The PDK used here is ASAP7 with modified .lib files: the timing, capacitance and power values were changed, while the .lef, .gds and wire RC files are unchanged. All results below are for the modified .lib, and differ from what the original PDK gives.

--- src/rtl/fpu_norm_round.sv ---
// fpu_norm_round
//   Normalise/round stage that sits after the FPU add/sub datapath.
//   It takes an unnormalised mantissa with carry, hidden, fraction and round bits,
//   plus the upstream sticky bit. It normalises the mantissa one shift per clock,
//   rounds to nearest-even and emits the packed result with a one-cycle done pulse.
//   Packed format: [31] sign, [30:26] exponent (bias 15), [25:0] fraction, hidden 1.
//   Exponent 0 encodes zero (there are no subnormals); exponent 31 encodes infinity.
//
// Handshake: start_in is a one-sided valid with no ready.
//   It is sampled only while the FSM is in IDLE; while busy_out is high it is ignored.
//   done_out is a one-cycle valid for data_out/status_out, and those hold until the next done.
//
// Ports
//   clock100KHz  system clock, rising edge
//   reset        synchronous, active-low
//   start_in     operand valid (IDLE only)
//   sign_in      result sign
//   exp_in       unnormalised exponent
//   raw_mant_in  [28] carry, [27] hidden, [26:1] fraction, [0] round bit
//   sticky_in    OR of bits shifted out upstream
//   busy_out     high in NORM and ROUND
//   done_out     one-cycle result strobe
//   data_out     packed result
//   status_out   one-hot {UNDERFLOW, OVERFLOW, INEXACT, EXACT}
//   state_dbg    current FSM state encoding, for observation only
module fpu_norm_round #(
  parameter int EXP_W   = 5,
  parameter int MAN_W   = 26,
  parameter int EXP_MAX = 30
) (
  input  logic               clock100KHz,
  input  logic               reset,
  input  logic               start_in,
  input  logic               sign_in,
  input  logic [EXP_W-1:0]   exp_in,
  input  logic [MAN_W+2:0]   raw_mant_in,
  input  logic               sticky_in,
  output logic               busy_out,
  output logic               done_out,
  output logic [31:0]        data_out,
  output logic [3:0]         status_out,
  output logic [1:0]         state_dbg
);

  localparam int MW = MAN_W + 3;   // carry + hidden + fraction + round
  localparam int EW = EXP_W + 1;   // one guard bit so increments/decrements never wrap silently

  typedef enum logic [1:0] {
    IDLE  = 2'd0,
    NORM  = 2'd1,
    ROUND = 2'd2
  } state_t;

  state_t          state, state_n;
  logic [MW-1:0]   mant, mant_n;
  logic [EW-1:0]   exp_q, exp_n;
  logic            sticky, sticky_n;
  logic            sign_q, sign_n;
  logic            ovf_q, ovf_n;
  logic            unf_q, unf_n;
  logic            zero_q, zero_n;
  logic            done_n;
  logic [31:0]     data_n;
  logic [3:0]      status_n;

  // Rounding terms, only consumed in ROUND.
  logic            inc;
  logic [MW-1:0]   rnd;
  logic            carry;
  logic [EW-1:0]   exp_r;
  logic [MAN_W-1:0] frac_r;
  logic            inexact;

  // Round-to-nearest-even: increment at bit1 when the round bit is set and
  // either something below it was lost or the kept LSB is odd.
  assign inc     = mant[0] & (sticky | mant[1]);
  assign rnd     = mant + {{(MW-2){1'b0}}, inc, 1'b0};
  assign carry   = rnd[MW-1];
  assign exp_r   = exp_q + {{EXP_W{1'b0}}, carry};
  // A carry out of the hidden bit means the mantissa became exactly 2.0.
  assign frac_r  = carry ? '0 : rnd[MAN_W:1];
  assign inexact = mant[0] | sticky;

  assign busy_out  = (state != IDLE);
  assign state_dbg = state;

  always_ff @(posedge clock100KHz) begin
    if (!reset) begin
      state      <= IDLE;
      mant       <= '0;
      exp_q      <= '0;
      sticky     <= 1'b0;
      sign_q     <= 1'b0;
      ovf_q      <= 1'b0;
      unf_q      <= 1'b0;
      zero_q     <= 1'b0;
      done_out   <= 1'b0;
      data_out   <= '0;
      status_out <= '0;
    end else begin
      state      <= state_n;
      mant       <= mant_n;
      exp_q      <= exp_n;
      sticky     <= sticky_n;
      sign_q     <= sign_n;
      ovf_q      <= ovf_n;
      unf_q      <= unf_n;
      zero_q     <= zero_n;
      done_out   <= done_n;
      data_out   <= data_n;
      status_out <= status_n;
    end
  end

  always_comb begin
    state_n  = state;
    mant_n   = mant;
    exp_n    = exp_q;
    sticky_n = sticky;
    sign_n   = sign_q;
    ovf_n    = ovf_q;
    unf_n    = unf_q;
    zero_n   = zero_q;
    done_n   = 1'b0;
    data_n   = data_out;
    status_n = status_out;

    case (state)
      IDLE: begin
        if (start_in) begin
          mant_n   = raw_mant_in;
          exp_n    = {1'b0, exp_in};
          sticky_n = sticky_in;
          sign_n   = sign_in;
          ovf_n    = 1'b0;
          unf_n    = 1'b0;
          zero_n   = 1'b0;
          state_n  = NORM;
        end
      end

      NORM: begin
        if (mant == '0) begin
          zero_n  = 1'b1;
          state_n = ROUND;
        end else if (mant[MW-1]) begin
          mant_n   = mant >> 1;
          sticky_n = sticky | mant[0];
          exp_n    = exp_q + 1'b1;
          if (exp_q >= EW'(EXP_MAX)) begin
            ovf_n   = 1'b1;
            state_n = ROUND;
          end
        end else if (!mant[MW-2]) begin
          mant_n = mant << 1;
          exp_n  = exp_q - 1'b1;
          // Decrementing from 1 would land on the zero encoding.
          if (exp_q <= EW'(1)) begin
            unf_n   = 1'b1;
            state_n = ROUND;
          end
        end else begin
          state_n = ROUND;
        end
      end

      ROUND: begin
        done_n  = 1'b1;
        state_n = IDLE;
        if (ovf_q) begin
          data_n   = {sign_q, {EXP_W{1'b1}}, {MAN_W{1'b0}}};
          status_n = 4'b0100;
        end else if (unf_q) begin
          data_n   = {sign_q, {EXP_W{1'b0}}, {MAN_W{1'b0}}};
          status_n = 4'b1000;
        end else if (zero_q) begin
          data_n   = {sign_q, {EXP_W{1'b0}}, {MAN_W{1'b0}}};
          status_n = 4'b0001;
        end else if (exp_r > EW'(EXP_MAX)) begin
          data_n   = {sign_q, {EXP_W{1'b1}}, {MAN_W{1'b0}}};
          status_n = 4'b0100;
        end else begin
          data_n   = {sign_q, exp_r[EXP_W-1:0], frac_r};
          status_n = inexact ? 4'b0010 : 4'b0001;
        end
      end

      default: begin
        state_n = IDLE;
      end
    endcase
  end

endmodule

--- config.mk ---
export PLATFORM = asap7
export DESIGN_NAME = fpu_norm_round
export DESIGN_NICKNAME = d
export VERILOG_FILES = /design/src/rtl/fpu_norm_round.sv
export SDC_FILE = /design/constraint.sdc
export NUM_CORES = 1
export LEC_CHECK = 0
export BUFFER_PORTS_ARGS = -buffer_cell BUFx2_ASAP7_75t_R
export CORE_MARGIN = 1.2
export CORE_UTILIZATION = 55
export CORNER = TC
export DETAILED_ROUTE_END_ITERATION = 8
export PLACE_DENSITY_LB_ADDON = 0.1
export SKIP_CTS_REPAIR_TIMING = 1
export SLEW_MARGIN = 20
export SYNTH_ARGS = -nofsm -noshare
export SYNTH_HDL_FRONTEND = slang
export SYNTH_SLANG_ARGS = --single-unit
export TC_NLDM_LIB_FILES = /design/modified/asap7sc7p5t_AO_RVT_TT_nldm_211120.lib /design/modified/asap7sc7p5t_INVBUF_RVT_TT_nldm_220122.lib /design/modified/asap7sc7p5t_OA_RVT_TT_nldm_211120.lib /design/modified/asap7sc7p5t_SIMPLE_RVT_TT_nldm_211120.lib /design/modified/asap7sc7p5t_SEQ_RVT_TT_nldm_220123.lib
--- constraint.sdc ---
# times in ps, capacitances in fF
create_clock -name clock100KHz -period 440 [get_ports clock100KHz]
set_input_delay 44 -clock clock100KHz [delete_from_list [all_inputs] [get_ports clock100KHz]]
set_output_delay 44 -clock clock100KHz [all_outputs]
set_load 5 [all_outputs]
--- asap7_excerpts/config.mk ---
# Excerpt of asap7/config.mk
# A value set with ?= is a default, which the design's own settings replace.
export DONT_USE_CELLS          = *x1p*_ASAP7* *xp*_ASAP7*
export DONT_USE_CELLS          += SDF* ICG*
export IO_PLACER_H             ?= M4
export IO_PLACER_V             ?= M5
export PLACE_DENSITY ?= 0.60
export MIN_ROUTING_LAYER       ?= M2
export MIN_CLK_ROUTING_LAYER   ?= M4
export MAX_ROUTING_LAYER       ?= M7
--- asap7_excerpts/tech.lef ---
# Excerpt of asap7/lef/asap7_tech_1x_201209.lef
LAYER M2
  TYPE ROUTING ;
  DIRECTION HORIZONTAL ;
  WIDTH 0.018 ;
  PITCH 0.045 0.036 ;
END M2
LAYER M3
  TYPE ROUTING ;
  DIRECTION VERTICAL ;
  PITCH 0.036 ;
  WIDTH 0.018 ;
END M3
LAYER M4
  TYPE ROUTING ;
  DIRECTION HORIZONTAL ;
  PITCH 0.048 ;
  WIDTH 0.024 ;
END M4
LAYER M5
  TYPE ROUTING ;
  DIRECTION VERTICAL ;
  PITCH 0.048 ;
  WIDTH 0.024 ;
END M5
LAYER M6
  TYPE ROUTING ;
  DIRECTION HORIZONTAL ;
  PITCH 0.064 ;
  WIDTH 0.032 ;
END M6
LAYER M7
  TYPE ROUTING ;
  DIRECTION VERTICAL ;
  PITCH 0.064 ;
  WIDTH 0.032 ;
  TYPE ROUTING ;
  DIRECTION VERTICAL ;
END M7
# Excerpt of asap7/lef/asap7sc7p5t_28_R_1x_220121a.lef
SITE asap7sc7p5t
  CLASS CORE ;
  SIZE 0.054 BY 0.270 ;
END asap7sc7p5t
--- asap7_excerpts/setRC.tcl ---
# Excerpt of asap7/setRC.tcl
# kohm/um and fF/um, for estimates until the routed wires are extracted.
set_layer_rc -layer M2 -resistance 4.62311E-02 -capacitance 1.84542E-01
set_layer_rc -layer M3 -resistance 3.63251E-02 -capacitance 1.53955E-01
set_layer_rc -layer M4 -resistance 2.03083E-02 -capacitance 1.89434E-01
set_layer_rc -layer M5 -resistance 1.93005E-02 -capacitance 1.71593E-01
set_layer_rc -layer M6 -resistance 1.18619E-02 -capacitance 1.76146E-01
set_layer_rc -layer M7 -resistance 1.25311E-02 -capacitance 1.47030E-01
set_wire_rc -signal -resistance 3.23151E-02 -capacitance 1.73323E-01
set_wire_rc -clock -resistance 5.13971E-02 -capacitance 1.44549E-01
--- asap7_excerpts/modified/cells.lib ---
/* modified .lib (not the original values) */
/* Excerpt of the modified library that the flow read. It holds, for a selection of cell families,
   the type with the most total area after synthesis (run 1). It also covers part of the worst setup
   path after layout (run 1). Delay tables are given for some arcs of that path, cut to the rows and
   columns near its slews and loads. Of an arc's conditions, only those that set its delay on the
   path are kept. Further tables are examples, with their first few index points only. Units and
   nominal conditions, the same in each file, are given once. Other cells, attributes and tables are
   omitted. */
/* /design/modified/asap7sc7p5t_AO_RVT_TT_nldm_211120.lib (modified) */
library (asap7sc7p5t_AO_RVT_TT_nldm_211120) {
  delay_model : table_lookup;
  capacitive_load_unit (1,ff);
  leakage_power_unit : "1pW";
  time_unit : "1ps";
  voltage_unit : "1V";
  input_threshold_pct_fall : 50;
  input_threshold_pct_rise : 50;
  nom_voltage : 0.7;
  output_threshold_pct_fall : 50;
  output_threshold_pct_rise : 50;
  slew_lower_threshold_pct_fall : 10;
  slew_lower_threshold_pct_rise : 10;
  slew_upper_threshold_pct_fall : 90;
  slew_upper_threshold_pct_rise : 90;
  lu_table_template (delay_template_7x7_x1) {
    variable_1 : input_net_transition;
    variable_2 : total_output_net_capacitance;
  }
  cell (AO21x1_ASAP7_75t_R) {
    area : 0.08748;
    leakage_power () {
      value : 169.866;
    }
    pin (Y) {
      direction : output;
      function : "(A1 * A2) + (B)";
    }
    pin (A1) {
      direction : input;
      capacitance : 0.683911;
      rise_capacitance : 0.683911;
      fall_capacitance : 0.673399;
    }
    pin (A2) {
      direction : input;
      capacitance : 0.701125;
      rise_capacitance : 0.701125;
      fall_capacitance : 0.70062;
    }
    pin (B) {
      direction : input;
      capacitance : 0.702007;
      rise_capacitance : 0.694347;
      fall_capacitance : 0.702007;
    }
  }
  cell (AO31x2_ASAP7_75t_R) {
    area : 0.23328;
    pin (Y) {
      direction : output;
      function : "(A1 * A2 * A3) + (B)";
      timing () {
        related_pin : "A1";
        timing_sense : positive_unate;
        timing_type : combinational;
        cell_rise (delay_template_7x7_x1) {
          index_1 ("20, 40, 80");
          index_2 ("2.88, 5.76");
          values ( \
            "28.5798, 34.9319", \
            "33.5195, 39.983", \
            "40.1523, 46.6002" \
          );
        }
      }
    }
    pin (A1) {
      direction : input;
      capacitance : 1.3623;
      rise_capacitance : 1.34744;
      fall_capacitance : 1.3623;
    }
    pin (A2) {
      direction : input;
      capacitance : 1.26806;
      rise_capacitance : 1.26806;
      fall_capacitance : 1.26566;
    }
    pin (A3) {
      direction : input;
      capacitance : 1.2554;
      rise_capacitance : 1.2554;
      fall_capacitance : 1.25191;
    }
    pin (B) {
      direction : input;
      capacitance : 1.12148;
      rise_capacitance : 1.12148;
      fall_capacitance : 1.11997;
    }
  }
}
/* /design/modified/asap7sc7p5t_INVBUF_RVT_TT_nldm_220122.lib (modified) */
library (asap7sc7p5t_INVBUF_RVT_TT_nldm_211120) {
  lu_table_template (delay_template_7x7_x1) {
    variable_1 : input_net_transition;
    variable_2 : total_output_net_capacitance;
  }
  cell (BUFx2_ASAP7_75t_R) {
    area : 0.0729;
    leakage_power () {
      value : 270.123;
    }
    pin (Y) {
      direction : output;
      function : "A";
    }
    pin (A) {
      direction : input;
      capacitance : 0.619764;
      rise_capacitance : 0.619764;
      fall_capacitance : 0.619707;
    }
  }
  cell (BUFx3_ASAP7_75t_R) {
    area : 0.08748;
    pin (Y) {
      direction : output;
      function : "A";
      timing () {
        related_pin : "A";
        timing_sense : positive_unate;
        timing_type : combinational;
        cell_rise (delay_template_7x7_x1) {
          index_1 ("40, 80");
          index_2 ("1.44, 2.88, 5.76");
          values ( \
            "21.5268, 23.578, 27.1568", \
            "27.454, 29.6168, 33.2288" \
          );
        }
      }
    }
    pin (A) {
      direction : input;
      capacitance : 0.730324;
      rise_capacitance : 0.730324;
      fall_capacitance : 0.730297;
    }
  }
  cell (INVx1_ASAP7_75t_R) {
    area : 0.04374;
    leakage_power () {
      value : 72.6455;
    }
    pin (Y) {
      direction : output;
      function : "!A";
      timing () {
        related_pin : "A";
        timing_sense : negative_unate;
        timing_type : combinational;
        cell_rise (delay_template_7x7_x1) {
          index_1 ("5, 10");
          index_2 ("0.72, 1.44");
          values ( \
            "6.14736, 8.75871", \
            "7.74243, 10.3382" \
          );
        }
      }
    }
    pin (A) {
      direction : input;
      capacitance : 0.632327;
      rise_capacitance : 0.632327;
      fall_capacitance : 0.63204;
    }
  }
}
/* /design/modified/asap7sc7p5t_OA_RVT_TT_nldm_211120.lib (modified) */
library (asap7sc7p5t_OA_RVT_TT_nldm_211120) {
  lu_table_template (delay_template_7x7_x1) {
    variable_1 : input_net_transition;
    variable_2 : total_output_net_capacitance;
  }
  power_lut_template (power_template_7x7_x1) {
    variable_1 : input_transition_time;
    variable_2 : total_output_net_capacitance;
  }
  cell (OA211x2_ASAP7_75t_R) {
    area : 0.11664;
    leakage_power () {
      value : 242.422;
    }
    pin (Y) {
      direction : output;
      function : "(A1 * B * C) + (A2 * B * C)";
      timing () {
        related_pin : "B";
        timing_sense : positive_unate;
        timing_type : combinational;
        when : "(A1 * A2 * C)";
        cell_fall (delay_template_7x7_x1) {
          index_1 ("10, 20, 40, 80");
          index_2 ("1.44, 2.88");
          values ( \
            "37.5721, 41.6957", \
            "40.9385, 45.0422", \
            "48.6824, 52.7318", \
            "62.8908, 67.0525" \
          );
        }
      }
      internal_power () {
        related_pin : "C";
        when : "(!A1 * A2 * B)";
        rise_power (power_template_7x7_x1) {
          index_1 ("5, 10");
          index_2 ("1.44, 2.88");
          values ( \
            "0.197047, 0.20352", \
            "0.194983, 0.201601" \
          );
        }
      }
    }
    pin (A1) {
      direction : input;
      capacitance : 0.546663;
      rise_capacitance : 0.541098;
      fall_capacitance : 0.546663;
    }
    pin (A2) {
      direction : input;
      capacitance : 0.578937;
      rise_capacitance : 0.578649;
      fall_capacitance : 0.578937;
    }
    pin (B) {
      direction : input;
      capacitance : 0.441069;
      rise_capacitance : 0.441069;
      fall_capacitance : 0.434055;
    }
    pin (C) {
      direction : input;
      capacitance : 0.452988;
      rise_capacitance : 0.452988;
      fall_capacitance : 0.443359;
    }
  }
}
/* /design/modified/asap7sc7p5t_SIMPLE_RVT_TT_nldm_211120.lib (modified) */
library (asap7sc7p5t_SIMPLE_RVT_TT_nldm_211120) {
  lu_table_template (delay_template_7x7_x1) {
    variable_1 : input_net_transition;
    variable_2 : total_output_net_capacitance;
  }
  power_lut_template (power_template_7x7_x1) {
    variable_1 : input_transition_time;
    variable_2 : total_output_net_capacitance;
  }
  cell (AND4x1_ASAP7_75t_R) {
    area : 0.10206;
    leakage_power () {
      value : 198.075;
    }
    pin (Y) {
      direction : output;
      function : "(A * B * C * D)";
      timing () {
        related_pin : "C";
        timing_sense : positive_unate;
        timing_type : combinational;
        cell_rise (delay_template_7x7_x1) {
          index_1 ("10, 20");
          index_2 ("1.44, 2.88");
          values ( \
            "42.5296, 51.1865", \
            "44.7882, 53.4364" \
          );
        }
      }
    }
    pin (A) {
      direction : input;
      capacitance : 0.731383;
      rise_capacitance : 0.729959;
      fall_capacitance : 0.731383;
    }
    pin (B) {
      direction : input;
      capacitance : 0.679601;
      rise_capacitance : 0.679601;
      fall_capacitance : 0.665638;
    }
    pin (C) {
      direction : input;
      capacitance : 0.675644;
      rise_capacitance : 0.675644;
      fall_capacitance : 0.659391;
    }
    pin (D) {
      direction : input;
      capacitance : 0.698368;
      rise_capacitance : 0.698368;
      fall_capacitance : 0.682406;
    }
  }
  cell (NAND2x1_ASAP7_75t_R) {
    area : 0.08748;
    leakage_power () {
      value : 93.9726;
    }
    pin (Y) {
      direction : output;
      function : "(!A) + (!B)";
      timing () {
        related_pin : "B";
        timing_sense : negative_unate;
        timing_type : combinational;
        cell_fall (delay_template_7x7_x1) {
          index_1 ("80, 160");
          index_2 ("0.72, 1.44");
          values ( \
            "19.0175, 25.4516", \
            "22.9315, 31.6785" \
          );
        }
      }
      internal_power () {
        related_pin : "B";
        rise_power (power_template_7x7_x1) {
          index_1 ("5, 10");
          index_2 ("0.72, 1.44");
          values ( \
            "0.323805, 0.336685", \
            "0.311066, 0.321158" \
          );
        }
      }
    }
    pin (A) {
      direction : input;
      capacitance : 0.970379;
      rise_capacitance : 0.970379;
      fall_capacitance : 0.934892;
    }
    pin (B) {
      direction : input;
      capacitance : 0.970524;
      rise_capacitance : 0.969066;
      fall_capacitance : 0.970524;
    }
  }
  cell (NOR2x1_ASAP7_75t_R) {
    area : 0.08748;
    leakage_power () {
      value : 119.812;
    }
    pin (Y) {
      direction : output;
      function : "(!A * !B)";
      timing () {
        related_pin : "A";
        timing_sense : negative_unate;
        timing_type : combinational;
        cell_rise (delay_template_7x7_x1) {
          index_1 ("5, 10");
          index_2 ("0.72, 1.44");
          values ( \
            "8.26157, 10.759", \
            "9.60001, 12.1172" \
          );
        }
      }
    }
    pin (A) {
      direction : input;
      capacitance : 0.981333;
      rise_capacitance : 0.944468;
      fall_capacitance : 0.981333;
    }
    pin (B) {
      direction : input;
      capacitance : 0.996836;
      rise_capacitance : 0.996836;
      fall_capacitance : 0.994416;
    }
  }
  cell (OR3x1_ASAP7_75t_R) {
    area : 0.08748;
    leakage_power () {
      value : 173.864;
    }
    pin (Y) {
      direction : output;
      function : "(A) + (B) + (C)";
      timing () {
        related_pin : "A";
        timing_sense : positive_unate;
        timing_type : combinational;
        cell_rise (delay_template_7x7_x1) {
          index_1 ("5, 10, 20");
          index_2 ("0.72, 1.44, 2.88");
          values ( \
            "11.7081, 14.4012, 19.519", \
            "13.1828, 15.8707, 20.9966", \
            "15.7128, 18.4072, 23.5388" \
          );
        }
      }
    }
    pin (A) {
      direction : input;
      capacitance : 0.532358;
      rise_capacitance : 0.532358;
      fall_capacitance : 0.530471;
    }
    pin (B) {
      direction : input;
      capacitance : 0.497756;
      rise_capacitance : 0.487569;
      fall_capacitance : 0.497756;
    }
    pin (C) {
      direction : input;
      capacitance : 0.498013;
      rise_capacitance : 0.486876;
      fall_capacitance : 0.498013;
    }
  }
  cell (XNOR2x2_ASAP7_75t_R) {
    area : 0.16038;
    leakage_power () {
      value : 305.133;
    }
    pin (Y) {
      direction : output;
      function : "(A * B) + (!A * !B)";
      timing () {
        related_pin : "A";
        timing_sense : positive_unate;
        timing_type : combinational;
        when : "B";
        cell_rise (delay_template_7x7_x1) {
          index_1 ("5, 10, 20");
          index_2 ("1.44, 2.88, 5.76");
          values ( \
            "21.6738, 25.3315, 31.6131", \
            "22.8165, 26.4738, 32.7566", \
            "25.0416, 28.6868, 34.9462" \
          );
        }
      }
    }
    pin (A) {
      direction : input;
      capacitance : 0.992108;
      rise_capacitance : 0.987761;
      fall_capacitance : 0.992108;
    }
    pin (B) {
      direction : input;
      capacitance : 0.959155;
      rise_capacitance : 0.959155;
      fall_capacitance : 0.852485;
    }
  }
}
/* /design/modified/asap7sc7p5t_SEQ_RVT_TT_nldm_220123.lib (modified) */
library (asap7sc7p5t_SEQ_RVT_TT_nldm_220123) {
  lu_table_template (delay_template_7x7) {
    variable_1 : input_net_transition;
    variable_2 : total_output_net_capacitance;
  }
  power_lut_template (passive_power_template_7x1) {
    variable_1 : input_transition_time;
  }
  cell (DFFHQNx1_ASAP7_75t_R) {
    area : 0.2916;
    leakage_power () {
      value : 268.792;
    }
    pin (QN) {
      direction : output;
      function : "IQN";
      timing () {
        related_pin : "CLK";
        timing_sense : non_unate;
        timing_type : rising_edge;
        cell_rise (delay_template_7x7) {
          index_1 ("10, 20");
          index_2 ("2.88, 5.76");
          values ( \
            "80.4704, 97.901", \
            "84.7394, 102.171" \
          );
        }
      }
    }
    pin (CLK) {
      direction : input;
      capacitance : 0.403526;
      rise_capacitance : 0.403297;
      fall_capacitance : 0.403526;
      internal_power () {
        when : "(!D * !QN)";
        fall_power (passive_power_template_7x1) {
          index_1 ("5, 10");
          values ( \
            "0.677128, 0.673078" \
          );
        }
      }
    }
    pin (D) {
      direction : input;
      capacitance : 0.474999;
      rise_capacitance : 0.474999;
      fall_capacitance : 0.47235;
    }
    ff (IQN,IQNN) {
      clocked_on : "CLK";
      next_state : "!D";
    }
  }
}
# results with the modified .lib
# [Word level (Yosys, flattened, before mapping)]
# Index checks and enable logic that the tools add are counted.
[word_totals] regBits=79 latchBits=0 ram_bits=0 romBits=0 output_inout_bits=40 mem_count=0
[op_classes] addsub=4 mul=0 div=0 n_lt_le_gt_ge=3 eq_ne=13 shifts=0 mux=44 bitwise_logic=3 n_reduce_logical=12
[op_table] cell="$mux 31" n=4
[op_table] cell="$mux 29" n=2
[op_table] cell="$pmux 29 s2" n=1
[op_table] cell="$mux 28" n=2
[op_table] cell="$add 29x2->29" n=1
[op_table] cell="$logic_not 29->1" n=1
[op_table] cell="$mux 26" n=1
[op_table] cell="$mux 6" n=4
[op_table] cell="$ne 2x2->1 const B" n=8
[op_table] cell="$mux 2" n=7
[op_table] cell="$mux 1" n=13
[op_table] cell="$pmux 6 s2" n=1
[op_table] cell="$reduce_and 3->1" n=3
[op_table] cell="$mux 4" n=2
[op_table] cell="$pmux 1 s2" n=4
[op_table] cell="$reduce_and 4->1" n=2
[op_table] cell="$add 6x1->6" n=1
[op_table] cell="$add 6x1->6 const B" n=1
[op_table] cell="$ge 6x5->1 const B" n=1
[op_table] cell="$gt 6x5->1 const B" n=1
[op_table] cell="$le 6x1->1 const B" n=1
[op_table] cell="$mux 3" n=2
[op_table] cell="$reduce_and 6->1" n=1
[op_table] cell="$sub 6x1->6 const B" n=1
[op_table] cell="12 further kinds" n=14

# [Depth between registers and ports, before layout]
# Gate-level depths: netlist (run 1).
[logic_depth] depth_word=9 depth_mapped=10 depth_no_buf=6

# [Least setup slack after synthesis (run 1)]
# Ideal clock, no wire load.
[synth_timing] path_type="register -> register" startpoint="register mant[1]" endpoint="register state[1] (netlist: state_dbg[1])" arrival_ps=366.4 required_ps=413.1 path_slack_ps=46.8 stages_incl_launch_ff=7 n_path_buf=0 path_cell_list="DFFHQNx1 -> AND4x1 -> AND5x1 -> AND5x1 -> AND5x1 -> OA21x2 -> AND3x2"
[synth_via] elab_chain_cells=3
[synth_lines] item="start: declaration" line="55" rtl="logic [MW-1:0] mant, mant_n;"
[synth_lines] item="start signal: assignment" line="102" rtl="mant <= mant_n;"
[synth_lines] item="$logic_not 29->1 *" line="143" rtl="if (mant == '0) begin"
[synth_lines] item="$ne 5x5->1 (no line) (tied with other cells)"
[synth_lines] item="$reduce_and 3->1 (no line) / $pmux 2 s2 (equally long branches)"
[synth_lines] item="end signal: assignment" line="101" rtl="state <= state_n;"
[synth_lines] item="end: declaration" line="54" rtl="state_t state, state_n;"
# Mark *: on every way between the ends. The rest lies on a longest branch, timed or not.
# A chain may end at the register's enable or synchronous reset.

# [Worst setup path in the final report (run 1)]
[layout_timing] startpoint="register mant[12]" endpoint="register mant[6]"
[layout_via] elab_chain_cells=3
[layout_lines] item="$logic_not 29->1" line="143"
[layout_lines] item="$ne 2x2->1 (no line)"
[layout_lines] item="$reduce_and 4->1 (no line)"
# Every way passes these cells.

# [Use of the excerpt's cells after synthesis (run 1)]
[synth_cell_usage] cell="DFFHQNx1" n=79 total_area_um2=23.036
[synth_cell_usage] cell="OA211x2" n=59 total_area_um2=6.882
[synth_cell_usage] cell="NAND2x1" n=52 total_area_um2=4.549
[synth_cell_usage] cell="OR3x1" n=48 total_area_um2=4.199
[synth_cell_usage] cell="INVx1" n=92 total_area_um2=4.024
[synth_cell_usage] cell="AO21x1" n=44 total_area_um2=3.849
[synth_cell_usage] cell="BUFx2" n=41 total_area_um2=2.989
[synth_cell_usage] cell="AND4x1" n=15 total_area_um2=1.531
[synth_cell_usage] cell="XNOR2x2" n=9 total_area_um2=1.443
[synth_cell_usage] cell="NOR2x1" n=10 total_area_um2=0.875
[synth_cell_usage] cell="AO31x2" n=3 total_area_um2=0.700
[synth_cell_usage] cell="BUFx3" n=5 total_area_um2=0.437
[synth_cell_usage] cell="types not in the excerpt (30)" n=164 total_area_um2=19.581
[synth_cell_usage] cell="all cells" n=621 total_area_um2=74.096

# [Cell delays on the worst setup path of the routed design (run 1)]
# With extracted wires. A load is pins plus wire; the timer also models wire resistance, so a delay can differ from the table's value at that load.
[layout_path_start] path_type="register -> register" launch_clk_at_ps=53.7
[layout_arcs] cell="DFFHQNx1" pins="CLK to QN" edges="rise to rise" wire_delay_in_ps=0.0 input_transition_ps=19.4 fanout=5 output_load_fF=4.21 cell_delay_ps=92.4 out_arrival_ps=146.1
[layout_arcs] cell="BUFx3" pins="A to Y" edges="rise to rise" wire_delay_in_ps=0.4 input_transition_ps=65.0 fanout=5 output_load_fF=4.24 cell_delay_ps=28.8 out_arrival_ps=175.3
[layout_arcs] cell="AND4x1" pins="D to Y" edges="rise to rise" wire_delay_in_ps=0.3 input_transition_ps=15.7 fanout=1 output_load_fF=0.89 cell_delay_ps=40.1 out_arrival_ps=215.7
[layout_arcs] cell="AND4x1" pins="C to Y" edges="rise to rise" wire_delay_in_ps=0.1 input_transition_ps=19.8 fanout=1 output_load_fF=1.88 cell_delay_ps=47.3 out_arrival_ps=263.1
[layout_arcs] cell="AO31x2" pins="A1 to Y" edges="rise to rise" wire_delay_in_ps=0.2 input_transition_ps=31.0 fanout=4 output_load_fF=4.03 cell_delay_ps=33.7 out_arrival_ps=297.1
[layout_arcs] cell="AO21x2" pins="A2 to Y" edges="rise to rise" wire_delay_in_ps=0.2 input_transition_ps=25.4 fanout=7 output_load_fF=7.53 cell_delay_ps=39.5 out_arrival_ps=336.8
[layout_arcs] cell="BUFx6f" pins="A to Y" edges="rise to rise" wire_delay_in_ps=1.3 input_transition_ps=39.8 fanout=40 output_load_fF=35.77 cell_delay_ps=26.9 out_arrival_ps=365.0
[layout_arcs] cell="NAND2x1" pins="B to Y" edges="rise to fall" wire_delay_in_ps=26.1 input_transition_ps=92.6 fanout=1 output_load_fF=0.55 cell_delay_ps=18.1 out_arrival_ps=409.2
[layout_arcs] cell="OA211x2" pins="B to Y" edges="fall to fall" wire_delay_in_ps=0.0 input_transition_ps=24.2 fanout=1 output_load_fF=0.53 cell_delay_ps=40.0 out_arrival_ps=449.2
[layout_path_end] arrival_ps=449.2 required_ps=488.1 path_slack_ps=38.8

# results with the modified .lib
==> results.tsv, run 1 <==
metric	value	unit
status	complete, no violations	
clock tree buffer depth	2	
slowest cell on the critical path	DFFHQNx1	
Worst Tran Pin Value	127.7	ps
worst r2r dst	mant[6]	
die area	196.2	µm²
synthesized netlist cell count	621	
TNS Setup	0	ps
Worst setup endpoint	mant[6]	
first-pass GRT wire length	2703	µm
die height	14.01	µm
Ys Warns	1	
CP Cell Sequence	BUFx3, AND4x1, AND4x1, AO31x2, AO21x2, BUFx6f, NAND2x1, OA211x2	
Syn Nets	660	
Total Power	0.0007987	W
CP Capture Type	flip-flop	
cells on worst reg2reg path	8	
Hold Path Class	in2reg	
critical path class	reg2reg	
Antenna diodes	0	
PwrDens	9733	nW/µm²
data required time of the critical path	488	ps
DP HPWL	1220	µm
Layout Nets	729	
reg2reg setup slack	39	ps
H-tree levels	3	
I/O Pins	79	
Clk Latency, worst-skew pair	54	ps
GP Congestion	0.5468	
reg2reg start	mant[12]	
slowest stage delay, CP	92	ps
unrepaired setup endpoints after global routing	no	
DR WL/cell	2.203	µm
asr flop ratio synth	0	%
Vias	6139	
GRT Total Usage	10.70	%
Final Slew Violations	0	
# clock sinks	79	
minimum clock period after layout	401.2	ps
drt via density	7.881	
drt drc	0	
Final Cycle Share	91.18	%
flop and latch count out of synthesis	79	
Detailed Route WL	1716	µm
Setup crit start	mant[12]	
Congestion Overflow GR	0	
Static Leak	110.1	nW
synthesis-to-layout area growth	10.74	%
TritonRoute pass-1 iters	4	
Max FO, Critical Path	40	
clk slew on worst S/H paths	19	ps
die width	14.01	µm
dominant synthesized flop cell	DFFHQNx1	
Post-Syn Area	74.10	µm²
share of cells above drive strength 1	36.40	%
worst path arrival time	449	ps
row cnt	42	
cts bufs inserted	9	
Max Cap Violations	0	
clock skew	3.926	ps
CTS tree	built	
# setup viols final	0	
PortBufs	78	
Peak Freq	2.493	GHz
startpoint types	flip-flop	
largest net degree at the start of global routing	50	
Worst slew margin	60.09	%
syn_area_per_cell	0.1193	µm²
final hold viol count	0	
Starting Density	56.54	%
Detailed Route Iter0 Violations	138	
Root Driver	BUFx4	
sequential share of the synthesized area	31.09	%
number of global-route vias before repair	5521	
core area	131.0	µm²
peak supply drop	0.003426	V
Yosys cell types	42	
Post-DRT Antenna Nets	0	
Most Frequent Cell on Critical Path	AND4x1	
## power breakdown
group,total [W],switching [W],internal [W]
combinational,0.000339,0.000160,0.000178
clock,0.000141,0.0000710,0.0000705
sequential,0.000319,0.0000223,0.000296
## kinds of logic after synthesis
kind of cell,after synthesis,share of synthesized area [%]
buffers and inverters,150,12.42
DFF,79,31.09
and+or+nand+nor,189,24.22
AOI/OAI and AO/OA,189,29.24
xor gates and xnor gates,14,3.030
## layout by cell type (no fill, tap or decap), types with 2 or more instances in the layout
cell,Yosys,routed
OR2x2,7,7
DFFHQNx1,79,78
NAND2x1,52,52
AOI21x1,22,22
AND3x1,13,13
XOR2x2,5,5
AND4x2,2,2
INVx3,0,3
XNOR2x2,9,9
OA31x2,3,3
OAI21x1,11,11
OR4x2,3,3
AO32x1,27,27
OR4x1,9,9
OR3x1,48,48
OA33x2,2,2
AO21x1,44,43
INVx1,92,92
NOR2x1,10,10
AOI211x1,2,2
BUFx4,0,9
BUFx3,5,35
OA211x2,59,59
NOR3x1,2,2
BUFx6f,10,3
AND2x2,12,12
BUFx2,41,79
AND5x1,10,10
OA21x2,10,10
AO31x2,3,3
AND4x1,15,15
OAI22x1,2,2
## layout make-up
type,instances,area (µm²)
Fill cell,757,48.99
Multi-Input combinational cell,392,41.87
Sequential cell,79,23.05
Timing Repair Buffer,116,9.185
Inverter,92,4.024
Tap cell,84,2.449
Clock buffer,11,1.108
Clock inverter,5,0.3645
## critical path, delay by kind of cell, from the launching register on
kind                   cells  cell delay, ps
AO/OA/AOI/OAI              3             113
buffers and inverters      2              56
flip-flops                 1              92
AND/OR/NAND/NOR            3             105
## cell usage after synthesis, drive strengths merged, types with 12 or more instances
cell,number,area (µm²)
OR3,48,4.199
OA211,59,6.882
AOI21,22,2.566
AO32,27,3.149
BUF,58,5.176
DFFHQN,79,23.04
OR4,12,1.268
INV,92,4.024
AO21,44,3.849
AND2,12,1.050
AND4,17,1.764
AND3,15,1.443
NAND2,52,4.549
## flip-flops by register name, summed over array words and instances, names as in the netlist
register and flops:
data_out 32, mant 29, exp_q 6, status_out 4, state_dbg 2, done_out 1
ovf_q 1, sign_q 1, sticky 1, unf_q 1, zero_q 1
## per-layer routing
layer,up-vias,GRT usage [%],routed length (µm)
M2,3336,24.60,630
M3,417,21.45,846
M1,2338,-,-
M4,48,3.442,195
M6,0,0,0
M7,-,0,0
M5,0,2.539,44
## how the worst min path moves through the flow
stage / from / end / cells past startpoint
global placement: start_in / state_dbg[0] / 3
CTS: start_in / state_dbg[0] / 3
detailed placement: start_in / state_dbg[0] / 3
finish: start_in / state_dbg[0] / 3
floorplan: start_in / state_dbg[0] / 2
global route: start_in / state_dbg[0] / 3
## metrics by stage
step / setup slack [ps] / std cells / area [µm²] / hold WS, ps / utilization (%)
final: 38.82 / 779 / 82.06 / 5.701 / 62.62
after global routing: 37.42 / 779 / 82.06 / 4.281 / 62.62
after CTS: 51.88 / 779 / 82.06 / 5.768 / 62.62
after detailed placement: 47.27 / 763 / 80.58 / 67.00 / 61.49
after global placement: 49.97 / 763 / 80.58 / 66.81 / 61.49
after floorplan: 46.76 / 621 / 74.10 / 48.82 / -
Note: power is estimated with default switching activity, not from simulation.
==> inputs of run 2 (changes only) <==
--- a/config.mk
+++ b/config.mk
@@ -7,7 +7,7 @@
 export LEC_CHECK = 0
 export BUFFER_PORTS_ARGS = -buffer_cell BUFx2_ASAP7_75t_R
 export CORE_MARGIN = 1.2
-export CORE_UTILIZATION = 55
+export CORE_UTILIZATION = 40
 export CORNER = TC
 export DETAILED_ROUTE_END_ITERATION = 8
 export PLACE_DENSITY_LB_ADDON = 0.1
# results with the modified .lib
==> results.tsv, run 2 (same netlist as run 1, synthesis figures left out) <==
metric	value	unit
Congestion Overflow GR	0	
Post-DRT Antenna Nets	0	
data required time of the critical path	490	ps
reg2reg start	mant[1]	
Worst slew margin	49.23	%
I/O Pins	79	
CP Capture Type	flip-flop	
Worst Tran Pin Value	162.5	ps
die area	256.3	µm²
worst path arrival time	460	ps
Clk Latency, worst-skew pair	56	ps
Detailed Route WL	1872	µm
# fillers	978	
share of cells above drive strength 1	36.13	%
PwrDens	9777	nW/µm²
most flop-heavy register	data_out	
Starting Density	41.32	%
clk slew on worst S/H paths	19	ps
Hold Slack	5.931	ps
drt drc	0	
power share of the combinational group	41.7	%
TritonRoute pass-1 iters	4	
max reg flops	32	
Final Cycle Share	93.18	%
first-pass GRT wire length	2908	µm
most frequent cells in the layout	INVx1, DFFHQNx1, BUFx2	
Layout Nets	726	
placed insts	774	
# clock sinks	79	
Final Slew Violations	0	
startpoint types	flip-flop	
fin cells	790	
GRT Total Usage	8.752	%
Peak Freq	2.439	GHz
Static Leak	109.1	nW
Setup crit start	mant[1]	
Flop pwr share	40.1	%
TNS Setup	0	ps
minimum clock period after layout	410.0	ps
Internal Power	0.0005479	W
core area	179.3	µm²
Detailed Route Iter0 Violations	167	
unrepaired setup endpoints after global routing	no	
cts bufs inserted	9	
H-tree levels	3	
number of global-route vias before repair	5513	
CTS tree	built	
DR WL/cell	2.370	µm
Hold Path Class	in2reg	
Max FO, Critical Path	24	
clock skew	4.474	ps
row cnt	49	
peak supply drop	0.002281	V
GP Congestion	0.5493	
net switching power	0.0002558	W
sw frac	31.82	%
Worst Min Path Start	start_in	
PortBufs	78	
commonest non-fill, non-tap cell in the layout	INVx1	
status	complete, no violations	
drt via density	7.703	
final hold viol count	0	
clock tree buffer depth	2	
synthesis-to-layout area growth	10.96	%
Root Driver	BUFx4	
die width	16.01	µm
Regs by FF count	data_out (32), mant (29), exp_q (6)	
Clk pwr share	18.2	%
DP HPWL	1356	µm
die height	16.01	µm
# setup viols final	0	
critical path class	reg2reg	
Max Cap Violations	0	
Antenna diodes	0	
Vias	6085	
Total Power	0.0008038	W
largest net degree at the start of global routing	51	
[run 2: cell count changes in the layout (fill, tap and decap cells not counted), sizes merged]
cell and delta:
BUF -3
[run 2: area by class of cell]
cell class	instances	area, µm²	area share (%)
Multi-Input combinational cell	392	41.87	50.93
Sequential cell	79	23.05	28.04
Timing Repair Buffer	113	8.923	10.85
Inverter	92	4.024	4.894
Tap cell	98	2.858	3.476
Clock buffer	11	1.152	1.401
Clock inverter	5	0.3353	0.4079
[run 2: worst paths after layout]
check                           slack [ps]  depth (start not counted)             to
worst max-delay path                    30                          7    data_out[7]
worst min-delay path                     6                          3   state_dbg[0]
worst max register to register          30                          7    data_out[7]
worst min register to register          75                          2  status_out[1]
[run 2: routing by layer]
| metal | up-vias | GRT usage (%) | routed length (µm) |
|---|---|---|---|
| M2 | 3344 | 20.76 | 790 |
| M7 | - | 0 | 0 |
| M5 | 0 | 2.568 | 49 |
| M1 | 2332 | - | - |
| M3 | 350 | 16.97 | 883 |
| M6 | 0 | 0 | 0 |
| M4 | 59 | 2.139 | 148 |
[run 2: power by group through the flow]
stage,combinational [W],sequential (W),clock [W]
after CTS,0.000334,0.000322,0.000147
final,0.000335,0.000322,0.000146
after floorplan,0.000290,0.000332,0
after detailed placement,0.000334,0.000332,0
after global placement,0.000334,0.000332,0
after global routing,0.000348,0.000324,0.000154
[run 2: worst max-delay path, cell delays in order (launching register included)]
cell	delay (ps)
DFFHQNx1	74
BUFx3	27
OR4x1	59
OR3x1	64
OA31x2	42
OR2x2	33
AND3x4	55
AO32x1	42
[run 2: metrics by stage]
step | util (%) | instance area (µm²) | worst slack [ps]
after CTS | 45.85 | 82.22 | 35.78
after detailed placement | 45.02 | 80.73 | 31.35
after global routing | 45.85 | 82.22 | 21.14
after floorplan | - | 74.10 | 46.76
final | 45.85 | 82.22 | 30.02
after global placement | 45.02 | 80.73 | 35.35
==> inputs of run 3 (changes only) <==
--- a/config.mk
+++ b/config.mk
@@ -10,6 +10,7 @@
 export CORE_UTILIZATION = 40
 export CORNER = TC
 export DETAILED_ROUTE_END_ITERATION = 8
+export GPL_TIMING_DRIVEN = 0
 export PLACE_DENSITY_LB_ADDON = 0.1
 export SKIP_CTS_REPAIR_TIMING = 1
 export SLEW_MARGIN = 20
# results with the modified .lib
==> results.tsv, run 3 (same netlist as run 1, synthesis figures left out) <==
metric	value	unit
status	complete, no violations	
startpoint types	flip-flop	
commonest non-fill, non-tap cell in the layout	BUFx2	
unrepaired setup endpoints after global routing	no	
Congestion Overflow GR	0	
data required time of the critical path	480	ps
H-tree levels	3	
Internal Power	0.0005508	W
Final Cycle Share	97.93	%
Post-DRT Antenna Nets	0	
Starting Density	41.32	%
clk slew on worst S/H paths	20	ps
Layout Nets	748	
row cnt	49	
PwrDens	9663	nW/µm²
die area	256.3	µm²
Worst Tran Pin Value	108.7	ps
first-pass GRT wire length	3092	µm
share of cells above drive strength 1	37.82	%
synthesis-to-layout area growth	13.44	%
Area after DPL	82.57	µm²
Max Cap Violations	0	
# clock sinks	79	
DR WL/cell	2.518	µm
reg2reg setup slack	9	ps
CP Cell Sequence	AND4x1, AND5x1, AND5x1, AND5x1, OA21x2, AND3x2	
Most Frequent Cell on Critical Path	AND5x1	
Detailed Route Iter0 Violations	184	
# fillers	1038	
Root Driver	BUFx4	
DP HPWL	1515	µm
slowest stage delay, CP	114	ps
Clk Latency, worst-skew pair	55	ps
drt via density	7.738	
die width	16.01	µm
slowest cell on the critical path	DFFHQNx1	
Hold Path Class	in2reg	
Worst slew margin	66.02	%
CTS tree	built	
drt drc	0	
fin cells	812	
sw frac	32.18	%
critical path buffer and inverter count	0	
clock skew	3.268	ps
Regs by FF count	data_out (32), mant (29), exp_q (6)	
# setup viols final	0	
net switching power	0.0002613	W
Flop pwr share	40.4	%
clock tree buffer depth	2	
Post-Layout Inst Area	84.05	µm²
Static Leak	114.5	nW
Clk pwr share	18.0	%
most flop-heavy register	data_out	
PortBufs	77	
Final Slew Violations	0	
CP Capture Type	flip-flop	
I/O Pins	79	
Peak Freq	2.321	GHz
peak supply drop	0.002161	V
TNS Setup	0	ps
minimum clock period after layout	430.9	ps
GRT Total Usage	9.513	%
Max FO, Critical Path	8	
Detailed Route WL	2045	µm
die height	16.01	µm
final hold viol count	0	
max reg flops	32	
TritonRoute pass-1 iters	4	
largest net degree at the start of global routing	14	
Vias	6283	
Antenna diodes	0	
core area	179.3	µm²
GP Congestion	0.5697	
power share of the combinational group	41.6	%
number of global-route vias before repair	5622	
worst path arrival time	471	ps
placed insts	796	
critical path's top delay family	simple AND/OR/NAND/NOR gates	
most frequent cells in the layout	BUFx2, INVx1, DFFHQNx1	
critical path class	reg2reg	
cts bufs inserted	9	
## run 3: cell count changes in the layout (fill, tap and decap cells not counted)
cell	change
AO21x1	+1
BUFx2	+40
DFFHQNx1	+1
BUFx3	-27
AO21x2	-1
BUFx8	+1
BUFx4f	+1
BUFx6f	+7
DFFHQNx2	-1
## run 3: stage by stage
step	utilization [%]	hold WS, ps	setup WS [ps]	total power (W)
after global routing	46.87	3.042	2.347	0.0008339
after CTS	46.87	3.251	12.65	0.0008126
after detailed placement	46.04	65.83	9.680	0.0006732
final	46.87	4.373	9.096	0.0008122
after global placement	46.04	65.38	9.725	0.0006716
after floorplan	-	48.82	46.76	0.0006215
## run 3: layout make-up
class                           count  area [µm²]  share of cell area [%]
Inverter                           92       4.024                   4.788
Tap cell                           98       2.858                   3.400
Multi-Input combinational cell    392       41.86                   49.80
Timing Repair Buffer               77       5.613                   6.678
Clock inverter                      5      0.3353                  0.3990
Buffer                             58       5.176                   6.158
Sequential cell                    79       23.04                   27.41
Clock buffer                       11       1.152                   1.370
## run 3: per-layer routing
metal  vias to the layer above  track usage (%)  wire, µm
M7                           -                0         0
M1                        2376                -         -
M4                          58            2.621       183
M6                           0                0         0
M5                           0            2.208        52
M3                         408            18.98       985
M2                        3441            22.20       823
## run 3: power by group through the flow
stage          Clock, W  Sequential, W  Combinational [W]
6_report       0.000146       0.000328           0.000338
5_1_grt        0.000155       0.000329           0.000350
4_1_cts        0.000148       0.000328           0.000337
3_5_place_dp          0       0.000338           0.000336
3_3_place_gp          0       0.000337           0.000334
2_1_floorplan         0       0.000332           0.000290
## run 3: worst paths after layout
check,from,to,cells after the start
max,mant[1],state_dbg[1],6
min,start_in,state_dbg[0],3
max reg2reg,mant[1],state_dbg[1],6
min reg2reg,status_out[3],status_out[3],2
## run 3: worst min-delay path: stages
cell,delay (ps)
BUFx2,14
NOR2x1,10
AOI211x1,9
